$ cat src/rtl/alu_pkg.sv
// Shared definitions for the bit-serial ALU and its operand feeder.
// Latency: n/a (types and constants only).
// Backpressure: n/a.
//
// Contents:
//   OP_*            3-bit ALU opcode encodings carried on the op bus
//   feeder_state_e  2-bit feeder FSM state encoding
package alu_pkg;

    // ALU opcode encodings. The feeder only transports these; the ALU
    // interprets them.
    localparam logic [2:0] OP_AND   = 3'b000;
    localparam logic [2:0] OP_OR    = 3'b001;
    localparam logic [2:0] OP_XOR   = 3'b010;
    localparam logic [2:0] OP_ADD   = 3'b011;
    localparam logic [2:0] OP_SUB   = 3'b100;
    localparam logic [2:0] OP_PASSA = 3'b101;
    localparam logic [2:0] OP_PASSB = 3'b110;
    localparam logic [2:0] OP_NOP   = 3'b111;

    // Feeder FSM: IDLE -> SHIFT -> (DRAIN) -> DONE -> IDLE.
    typedef enum logic [1:0] {
        ST_IDLE  = 2'd0,
        ST_SHIFT = 2'd1,
        ST_DRAIN = 2'd2,
        ST_DONE  = 2'd3
    } feeder_state_e;

endpackage

$ cat src/rtl/serial_operand_feeder_shift_reg.sv
// WIDTH-bit shift register: parallel load, shift right with serial-in at the MSB.
// Latency: one clock from load/shift_en to par_out.
// Backpressure: none; the owner decides when to load or shift.
//
// Ports:
//   clk       clock, rising edge
//   rst       synchronous active-low reset, clears the register
//   load      parallel load of load_dat (wins over shift_en)
//   load_dat  parallel load value
//   shift_en  shift right one place, ser_in enters at the MSB
//   ser_in    serial input bit
//   par_out   current register contents; par_out[0] is the next bit out
module serial_shift_reg #(
    parameter int WIDTH = 8
) (
    input  logic             clk,
    input  logic             rst,
    input  logic             load,
    input  logic [WIDTH-1:0] load_dat,
    input  logic             shift_en,
    input  logic             ser_in,
    output logic [WIDTH-1:0] par_out
);

    logic [WIDTH-1:0] data_q;
    logic [WIDTH-1:0] data_d;

    always_comb begin
        data_d = data_q;
        if (load) begin
            data_d = load_dat;
        end else if (shift_en) begin
            data_d = {ser_in, data_q[WIDTH-1:1]};
        end
    end

    always_ff @(posedge clk) begin
        if (!rst) begin
            data_q <= '0;
        end else begin
            data_q <= data_d;
        end
    end

    assign par_out = data_q;

endmodule

$ cat src/rtl/serial_operand_feeder.sv
// Feeds a parallel operand pair LSB-first into a bit-serial ALU and reassembles its serial result.
// Latency: accept cycle to first res_valid cycle is WIDTH+ALU_LAT+1 cycles; one transaction per WIDTH+ALU_LAT+2.
// Backpressure: in_ready is low from accept until the result is taken; res_valid holds until res_ready.
//
// Parameters:
//   WIDTH    operand/result width (>= 2)
//   ALU_LAT  cycles from a bit on ain/bin to its aluout bit (0 or 1)
// Ports:
//   reclk                     clock, rising edge
//   rst                       synchronous active-low reset
//   in_valid/in_ready         operand handshake for a_in, b_in, op_in
//   ain, bin, op              serial operand bits and held opcode to the ALU
//   alu_clr                   high on bit 0 only, clears ALU carry/state
//   bit_valid                 ain/bin carry a live bit this cycle
//   aluout                    serial result bit from the ALU
//   result/res_valid/res_ready  parallel result handshake
module serial_operand_feeder
    import alu_pkg::*;
#(
    parameter int WIDTH   = 8,
    parameter int ALU_LAT = 1
) (
    input  logic             reclk,
    input  logic             rst,
    input  logic             in_valid,
    output logic             in_ready,
    input  logic [WIDTH-1:0] a_in,
    input  logic [WIDTH-1:0] b_in,
    input  logic [2:0]       op_in,
    output logic             ain,
    output logic             bin,
    output logic [2:0]       op,
    output logic             alu_clr,
    output logic             bit_valid,
    input  logic             aluout,
    output logic [WIDTH-1:0] result,
    output logic             res_valid,
    input  logic             res_ready
);

    localparam int                CNT_W     = $clog2(WIDTH);
    localparam logic [CNT_W-1:0]  LAST_BIT  = CNT_W'(WIDTH - 1);
    // With a registered ALU the last result bit arrives one cycle after the
    // last operand bit, so an extra DRAIN cycle is needed to catch it.
    localparam bit                HAS_DRAIN = (ALU_LAT == 1);

    feeder_state_e    state_q, state_d;
    logic [CNT_W-1:0] cnt_q, cnt_d;
    logic [2:0]       op_q, op_d;

    logic             accept;
    logic             shifting;
    logic             capture;
    logic [WIDTH-1:0] a_sh;
    logic [WIDTH-1:0] b_sh;

    // Upper operand bits only ever leave through bit 0 by shifting.
    logic             unused_sh_bits;
    assign unused_sh_bits = ^{a_sh[WIDTH-1:1], b_sh[WIDTH-1:1]};

    assign accept   = (state_q == ST_IDLE) && in_valid;
    assign shifting = (state_q == ST_SHIFT);

    // ------------------------------------------------------------------
    // Next-state logic
    // ------------------------------------------------------------------
    always_comb begin
        state_d = state_q;
        cnt_d   = cnt_q;
        op_d    = op_q;
        unique case (state_q)
            ST_IDLE: begin
                if (in_valid) begin
                    state_d = ST_SHIFT;
                    cnt_d   = '0;
                    op_d    = op_in;
                end
            end
            ST_SHIFT: begin
                if (cnt_q == LAST_BIT) begin
                    cnt_d   = '0;
                    state_d = HAS_DRAIN ? ST_DRAIN : ST_DONE;
                end else begin
                    cnt_d = cnt_q + 1'b1;
                end
            end
            ST_DRAIN: begin
                state_d = ST_DONE;
            end
            ST_DONE: begin
                if (res_ready) begin
                    state_d = ST_IDLE;
                end
            end
            default: begin
                state_d = ST_IDLE;
            end
        endcase
    end

    always_ff @(posedge reclk) begin
        if (!rst) begin
            state_q <= ST_IDLE;
            cnt_q   <= '0;
            op_q    <= 3'b000;
        end else begin
            state_q <= state_d;
            cnt_q   <= cnt_d;
            op_q    <= op_d;
        end
    end

    // ------------------------------------------------------------------
    // Outputs, decoded from the current state so that they take their
    // reset values on the same edge that reset is sampled.
    // ------------------------------------------------------------------
    always_comb begin
        in_ready  = 1'b0;
        res_valid = 1'b0;
        bit_valid = 1'b0;
        alu_clr   = 1'b0;
        ain       = 1'b0;
        bin       = 1'b0;
        unique case (state_q)
            ST_IDLE:  in_ready = 1'b1;
            ST_SHIFT: begin
                bit_valid = 1'b1;
                alu_clr   = (cnt_q == '0);
                ain       = a_sh[0];
                bin       = b_sh[0];
            end
            ST_DONE:  res_valid = 1'b1;
            default:  ;
        endcase
    end

    assign op = op_q;

    // Result bit k is on aluout ALU_LAT cycles after operand bit k. With no
    // latency every SHIFT cycle carries a result bit; with one cycle of
    // latency the slots move to SHIFT bits 1..WIDTH-1 plus DRAIN. Either
    // way exactly WIDTH samples are taken, so stale contents are flushed
    // out and the collector needs no clear on accept.
    always_comb begin
        if (HAS_DRAIN) begin
            capture = (shifting && (cnt_q != '0)) || (state_q == ST_DRAIN);
        end else begin
            capture = shifting;
        end
    end

    // ------------------------------------------------------------------
    // Operand shifters and result collector
    // ------------------------------------------------------------------
    serial_shift_reg #(.WIDTH(WIDTH)) u_a_shifter (
        .clk      (reclk),
        .rst      (rst),
        .load     (accept),
        .load_dat (a_in),
        .shift_en (shifting),
        .ser_in   (1'b0),
        .par_out  (a_sh)
    );

    serial_shift_reg #(.WIDTH(WIDTH)) u_b_shifter (
        .clk      (reclk),
        .rst      (rst),
        .load     (accept),
        .load_dat (b_in),
        .shift_en (shifting),
        .ser_in   (1'b0),
        .par_out  (b_sh)
    );

    // Samples enter at the MSB and move right, so after WIDTH samples the
    // first-captured bit (ALU bit 0) sits at result[0].
    serial_shift_reg #(.WIDTH(WIDTH)) u_res_collector (
        .clk      (reclk),
        .rst      (rst),
        .load     (1'b0),
        .load_dat ({WIDTH{1'b0}}),
        .shift_en (capture),
        .ser_in   (aluout),
        .par_out  (result)
    );

endmodule
$ cat config.mk
export PLATFORM = ihp-sg13g2
export DESIGN_NAME = serial_operand_feeder
export DESIGN_NICKNAME = d
export VERILOG_FILES = /design/src/rtl/alu_pkg.sv /design/src/rtl/serial_operand_feeder_shift_reg.sv /design/src/rtl/serial_operand_feeder.sv
export SDC_FILE = /design/constraint.sdc
export NUM_CORES = 1
export LEC_CHECK = 0
export BUFFER_PORTS_ARGS = -buffer_cell sg13g2_buf_2
export CAP_MARGIN = 20
export CORE_UTILIZATION = 30
export DETAILED_ROUTE_END_ITERATION = 6
export PLACE_DENSITY = 0.57
export REMOVE_ABC_BUFFERS = 1
export SLEW_MARGIN = 15
export SYNTH_ARGS = -nofsm -noshare
export SYNTH_HDL_FRONTEND = slang
export SYNTH_SLANG_ARGS = --single-unit
$ cat constraint.sdc
create_clock -name reclk -period 1.7 [get_ports reclk]
set_clock_uncertainty 0.15 [all_clocks]
set_input_delay 0.085 -clock reclk [delete_from_list [all_inputs] [get_ports reclk]]
set_output_delay 0.085 -clock reclk [all_outputs]
set_load 0.005 [all_outputs]
---- Yosys cells after proc, flatten, opt, wreduce, memory -nomap -nowiden ----
Cells that the tools add are included.
operators by class
  equality and inequality tests ........... 7
  reduce and logical (&&, ||, !) cells .... 11
  shifts and indexed selects .............. 0
  add/subtract/negate cells ............... 1
  multipliers ............................. 0
  bitwise logic cells ..................... 0
  muxes and demuxes ....................... 17
  magnitude comparators ................... 0
  divide/modulo/power cells ............... 0
operators by type and width
  operator               count
  $mux W8                4
  $pmux W2 S4            1
  $mux W1                6
  $mux W2                3
  $mux W3                2
  $pmux W3 S2            1
  $eq A2 B2 Y1 const B   2
  $ne A2 B2 Y1 const B   2
  $reduce_and A2 Y1      2
  $reduce_bool A2 Y1     2
  $add A3 B1 Y3 const B  1
  $eq A3 B3 Y1 const B   1
  $logic_not A3 Y1       1
  $reduce_and A3 Y1      1
  $reduce_bool A3 Y1     1
  $eq A2 B1 Y1 const B   1
  $logic_and A1 B1 Y1    2
  $logic_not A2 Y1       1
  $ne A2 B1 Y1 const B   1
  $logic_or A1 B1 Y1     1
storage, ports and cells
  input port bits ......................... 24
  memories kept ........................... 0
  bits in read-only memories .............. 0
  register bits after elaboration ......... 32
  RAM bits ................................ 0
  output and inout bits ................... 17
  bits in latches ......................... 0
  logic and storage cells ................. 42

---- Depth between registers and ports, before layout ----
  word-level depth ........................ 3
  gate-level depth with buffers ........... 8
  mapped depth without buffers ............ 5

---- Hierarchy ----
From an unflattened synthesis, not the netlist that was laid out.
unflattened totals
  cells, all modules ...................... 190
  area, all modules ....................... 3215.1 µm²
by module, submodules not included
  module                 area each (µm²)  sequential area each (µm²)  cells each  instances
  serial_shift_reg       780.2            391.9                       44          3
  serial_operand_feeder  874.5            391.9                       58          1

---- Worst setup path before layout ----
Ideal clock, no wire load.
  kind .................................... reg-to-reg
  start ................................... reg state_q[1]
  end ..................................... reg u_res_collector.data_q[6], in the netlist u_res_collector.par_out[6]
  data arrival time ....................... 0.866 ns
  required time ........................... 1.433 ns
  setup slack ............................. 0.567 ns
  stages on the path, launching flop included .. 9
  setup time .............................. 0.117 ns
  cell sequence ........................... dfrbpq_1 buf_8 nand2b_2 buf_8 inv_8 a21o_1 buf_8 mux2_1 and2_1
on the way
  longest elaborated chain between the ends .. 3
  elaborated cells on any way between the ends .. 4
  those cells by class .................... eq/ne: 2; reduce/logical: 2
RTL lines
  what                    line                                   text
  start, declared         serial_operand_feeder.sv:47            feeder_state_e state_q, state_d;
  start signal, assigned  serial_operand_feeder.sv:107           state_q <= state_d;
  $eq A2 B1 Y1            serial_operand_feeder.sv:62            assign shifting = (state_q == ST_SHIFT);
  $logic_and A1 B1 Y1     serial_operand_feeder.sv:146           capture = (shifting && (cnt_q != '0)) || (state_q == ST_DRAIN);
  $logic_or A1 B1 Y1 (*)  serial_operand_feeder.sv:146
  end signal, assigned    serial_operand_feeder_shift_reg.sv:41  data_q <= data_d;
  end, declared           serial_operand_feeder_shift_reg.sv:25  logic [WIDTH-1:0] data_q;
Mark *: on every way between the ends. The rest lies on a longest branch, timed or not.
A chain may end at the register's enable or synchronous reset.

---- Worst setup path in the final report ----
  start ................................... reg state_q[0]
  end ..................................... reg op_q[0], in the netlist op[0]
on the way
  longest elaborated chain between the ends .. 2
RTL lines
  what                         line                          text
  $logic_not A2 Y1             serial_operand_feeder.sv:71   unique case (state_q)
  $reduce_and A2 Y1 (no line)  -
  end signal, assigned         serial_operand_feeder.sv:109  op_q <= op_d;
  end, declared                serial_operand_feeder.sv:49   logic [2:0] op_q, op_d;
No other way between the ends.

==> impl_metrics.env <==
export IMPL_outcome="finished, final reports clean"
export IMPL_fin_total_pwr_mw=1.635
export IMPL_clkSlewWorstSetupHoldPaths_ns=0.04
export IMPL_power_density_mw_per_mm2=379.2
export IMPL_clk_root_buffer_cell="sg13g2_buf_4"
export IMPL_yosys_warnings=1
export IMPL_final_layout_size_suffix_gt1_share_pct=15.74
export IMPL_route_detailed_vias_per_inst=5.052
export IMPL_largest_net_degree_at_the_start_of_global_routing=9
export IMPL_crit_path_class="register to register"
export IMPL_synthesis_instances=221
export IMPL_tns_ns=0
export IMPL_path_type_of_the_worst_min_delay_path="primary input to register"
export IMPL_grt_ovfl_total=0
export IMPL_post_cts_resized_instances=0
export IMPL_detail_route_wl_per_cell_um=19.99
export IMPL_antenna_left=0
export IMPL_rows=27
export IMPL_path_max_fanout=7
export IMPL_postLayoutCoreUtil_pct=40.55
export IMPL_grt_antenna_before_repair=0
export IMPL_synth_area_leaders="sg13g2_dfrbpq_1 (48%), sg13g2_nor2_1 (12%), sg13g2_a21oi_1 (5.5%)"
export IMPL_numPortBuffers=40
export IMPL_cts_root_to_sink_buffers=2
export IMPL_clock_sinks=32
export IMPL_yosysTopAreaCell="sg13g2_dfrbpq_1"
export IMPL_cts_htree_levels=3
export IMPL_final_nets=350
export IMPL_ir_worst_vdd_uv=2720
export IMPL_synth_area_mm2=0.003293
export IMPL_num_io_pins=41
export IMPL_timing_final_ws_setup_ns=0.2512
export IMPL_drt_iter0_markers=112
export IMPL_grt_pass1_wl_um=10520
export IMPL_grt_util_all_layers_pct=4.838
export IMPL_core_area_mm2=0.01063
export IMPL_setup_worst_path_start_class="register"
export IMPL_crit_path_end_kind="register"
export IMPL_drv_slew=0
export IMPL_synth_flop_cell="sg13g2_dfrbpq_1"
export IMPL_max_slew_worst_pin_slew_ns=0.2417
export IMPL_synth_seq_area_share_pct=47.61
export IMPL_vias=1637
export IMPL_die_height_um=139.8
export IMPL_cts_inserted_buffers=9
export IMPL_gp_routability_congestion=0.4910
export IMPL_detail_route_wirelength_um=6476
export IMPL_achievable_clock_frequency_ghz=0.6902
export IMPL_clk_insertion_delay_late_ns=0.23
export IMPL_grt_pass1_vias=1767
export IMPL_post_route_min_period_ns=1.449
export IMPL_detail_route_first_pass_iterations=4
export IMPL_ant_diodes=0
export IMPL_pre_cts_ws_ns=0.4367
export IMPL_layout_overhead_on_the_synthesized_area_pct=30.91
export IMPL_fin_hold_ws_ns=0.006490
export IMPL_postLayoutCellArea_mm2=0.004311
export IMPL_final_min_period_over_clock_period_pct=85.22
export IMPL_crit_arrival_ns=1.40
export IMPL_synth_avg_cell_area_um2=14.90
export IMPL_netlist_area_leader_share_pct=47.61
export IMPL_final_hold_violation_count=0
export IMPL_pins_over_their_fanout_limit=0
export IMPL_die_area_mm2=0.01954
export IMPL_die_w_um=139.8
export IMPL_dpl_hpwl_um=4877
export IMPL_num_tap_cells=0
export IMPL_placed_area_mm2=0.003854
export IMPL_finalSetupViolations=0
export IMPL_timing_slew_headroom_pct=90.36
export IMPL_netlist_cell_type_count=22
export IMPL_drcViolationCount=0
export IMPL_synth_seq_cells=32
export IMPL_floorplan_initialDensity_pct=30.98
export IMPL_worst_path_required_time_ns=1.65
export IMPL_leakagePower_nw=413.6
export IMPL_grt_setup_unrepaired="false"
export IMPL_max_cap_violations=0
export IMPL_dp_cells=295
export IMPL_tritoncts="done"
export IMPL_filler_free_cell_count_of_the_finished_design=324
## where the power goes
group | total, mW | switching, mW | internal (mW)
Clock | 0.371 | 0.177 | 0.193
Combinational | 0.178 | 0.0870 | 0.0913
Sequential | 1.09 | 0.0199 | 1.07
Total | 1.63 | 0.284 | 1.35
## critical path, stage by stage, from the launching register on
cell                  delay, ns
sg13g2_dfrbpq_1            0.20
sg13g2_buf_1               0.15
sg13g2_nor2_1              0.23
sg13g2_nand3_1             0.13
sg13g2_dlygate4sd3_1       0.40
sg13g2_a21oi_1             0.06
## sequential cells by signal (all words and copies together) (netlist names)
name / count
cnt_q: 3
op: 3
state_q: 2
u_a_shifter.par_out: 8
u_b_shifter.par_out: 8
u_res_collector.par_out: 8
## cells in the mapped netlist (4+ instances only)
cell type,count
sg13g2_a21oi_1,20
sg13g2_a22oi_1,7
sg13g2_and2_1,11
sg13g2_buf_1,14
sg13g2_dfrbpq_1,32
sg13g2_inv_1,4
sg13g2_mux2_1,9
sg13g2_nand2_1,9
sg13g2_nand2b_1,5
sg13g2_nor2_1,55
sg13g2_nor2b_1,4
sg13g2_nor3_1,15
sg13g2_o21ai_1,20
## cells in the final DEF, fill, tap and decap left out, types with 2 or more instances in the layout
master | netlist | final
sg13g2_nor2b_1 | 4 | 4
sg13g2_nand3_1 | 3 | 3
sg13g2_and2_1 | 11 | 11
sg13g2_inv_1 | 4 | 4
sg13g2_or2_1 | 3 | 3
sg13g2_nor2_1 | 55 | 55
sg13g2_nand2b_1 | 5 | 5
sg13g2_tiehi | 1 | 32
sg13g2_a21o_1 | 2 | 2
sg13g2_buf_4 | 0 | 9
sg13g2_dlygate4sd3_1 | 0 | 20
sg13g2_a21oi_1 | 20 | 20
sg13g2_mux2_1 | 9 | 9
sg13g2_a22oi_1 | 7 | 7
sg13g2_buf_1 | 14 | 20
sg13g2_nand2_1 | 9 | 9
sg13g2_o21ai_1 | 20 | 20
sg13g2_buf_2 | 0 | 40
sg13g2_dfrbpq_1 | 32 | 32
sg13g2_nor3_1 | 15 | 15
## area by class of cell
cell class                      instances  area [um^2]
Clock buffer                            9        130.6
Inverter                                5        39.92
Fill cell                             685         6320
Sequential cell                        32         1568
Multi-Input combinational cell        166         1506
Tie cell                               32        232.2
Timing Repair Buffer                   80        834.6
## cell families (layout without fill, tap and decap cells)
kind of cell,after synthesis,count (layout),synth area share [%]
flip-flops,32,32,47.61
AO/OA/AOI/OAI,50,50,14.54
AND/OR/NAND/NOR,107,107,26.23
other,1,32,0.2204
buffers and inverters,22,94,6.447
multiplexers,9,9,4.959
## final timing paths
path | depth (start not counted) | slack [ns] | from | endpoint
worst max-delay path | 5 | 0.25 | state_q[0]$_SDFFE_PN0P_ | op[0]$_SDFFE_PN0P_
worst max register to register | 5 | 0.25 | state_q[0]$_SDFFE_PN0P_ | op[0]$_SDFFE_PN0P_
worst min-delay path | 5 | 0.006 | a_in[6] | u_a_shifter.par_out[6]$_SDFFE_PN0P_
worst min register to register | 2 | 0.15 | op[2]$_SDFFE_PN0P_ | op[2]$_SDFFE_PN0P_
## per-layer routing
metal,routed length (um),share of wire [%],global-route usage [%],up-vias
Metal4,11,0.17,0,0
Metal3,2925,45,7.719,4
Metal2,3539,55,12.17,689
Metal1,-,-,-,944
Metal5,0,0,0,-
## timing repair
item	in CTS	in global routing
hold endpoints to repair	16	0
hold buffers	20	0
setup buffers	0	0
No activity file was read; power rests on OpenSTA's default activity.
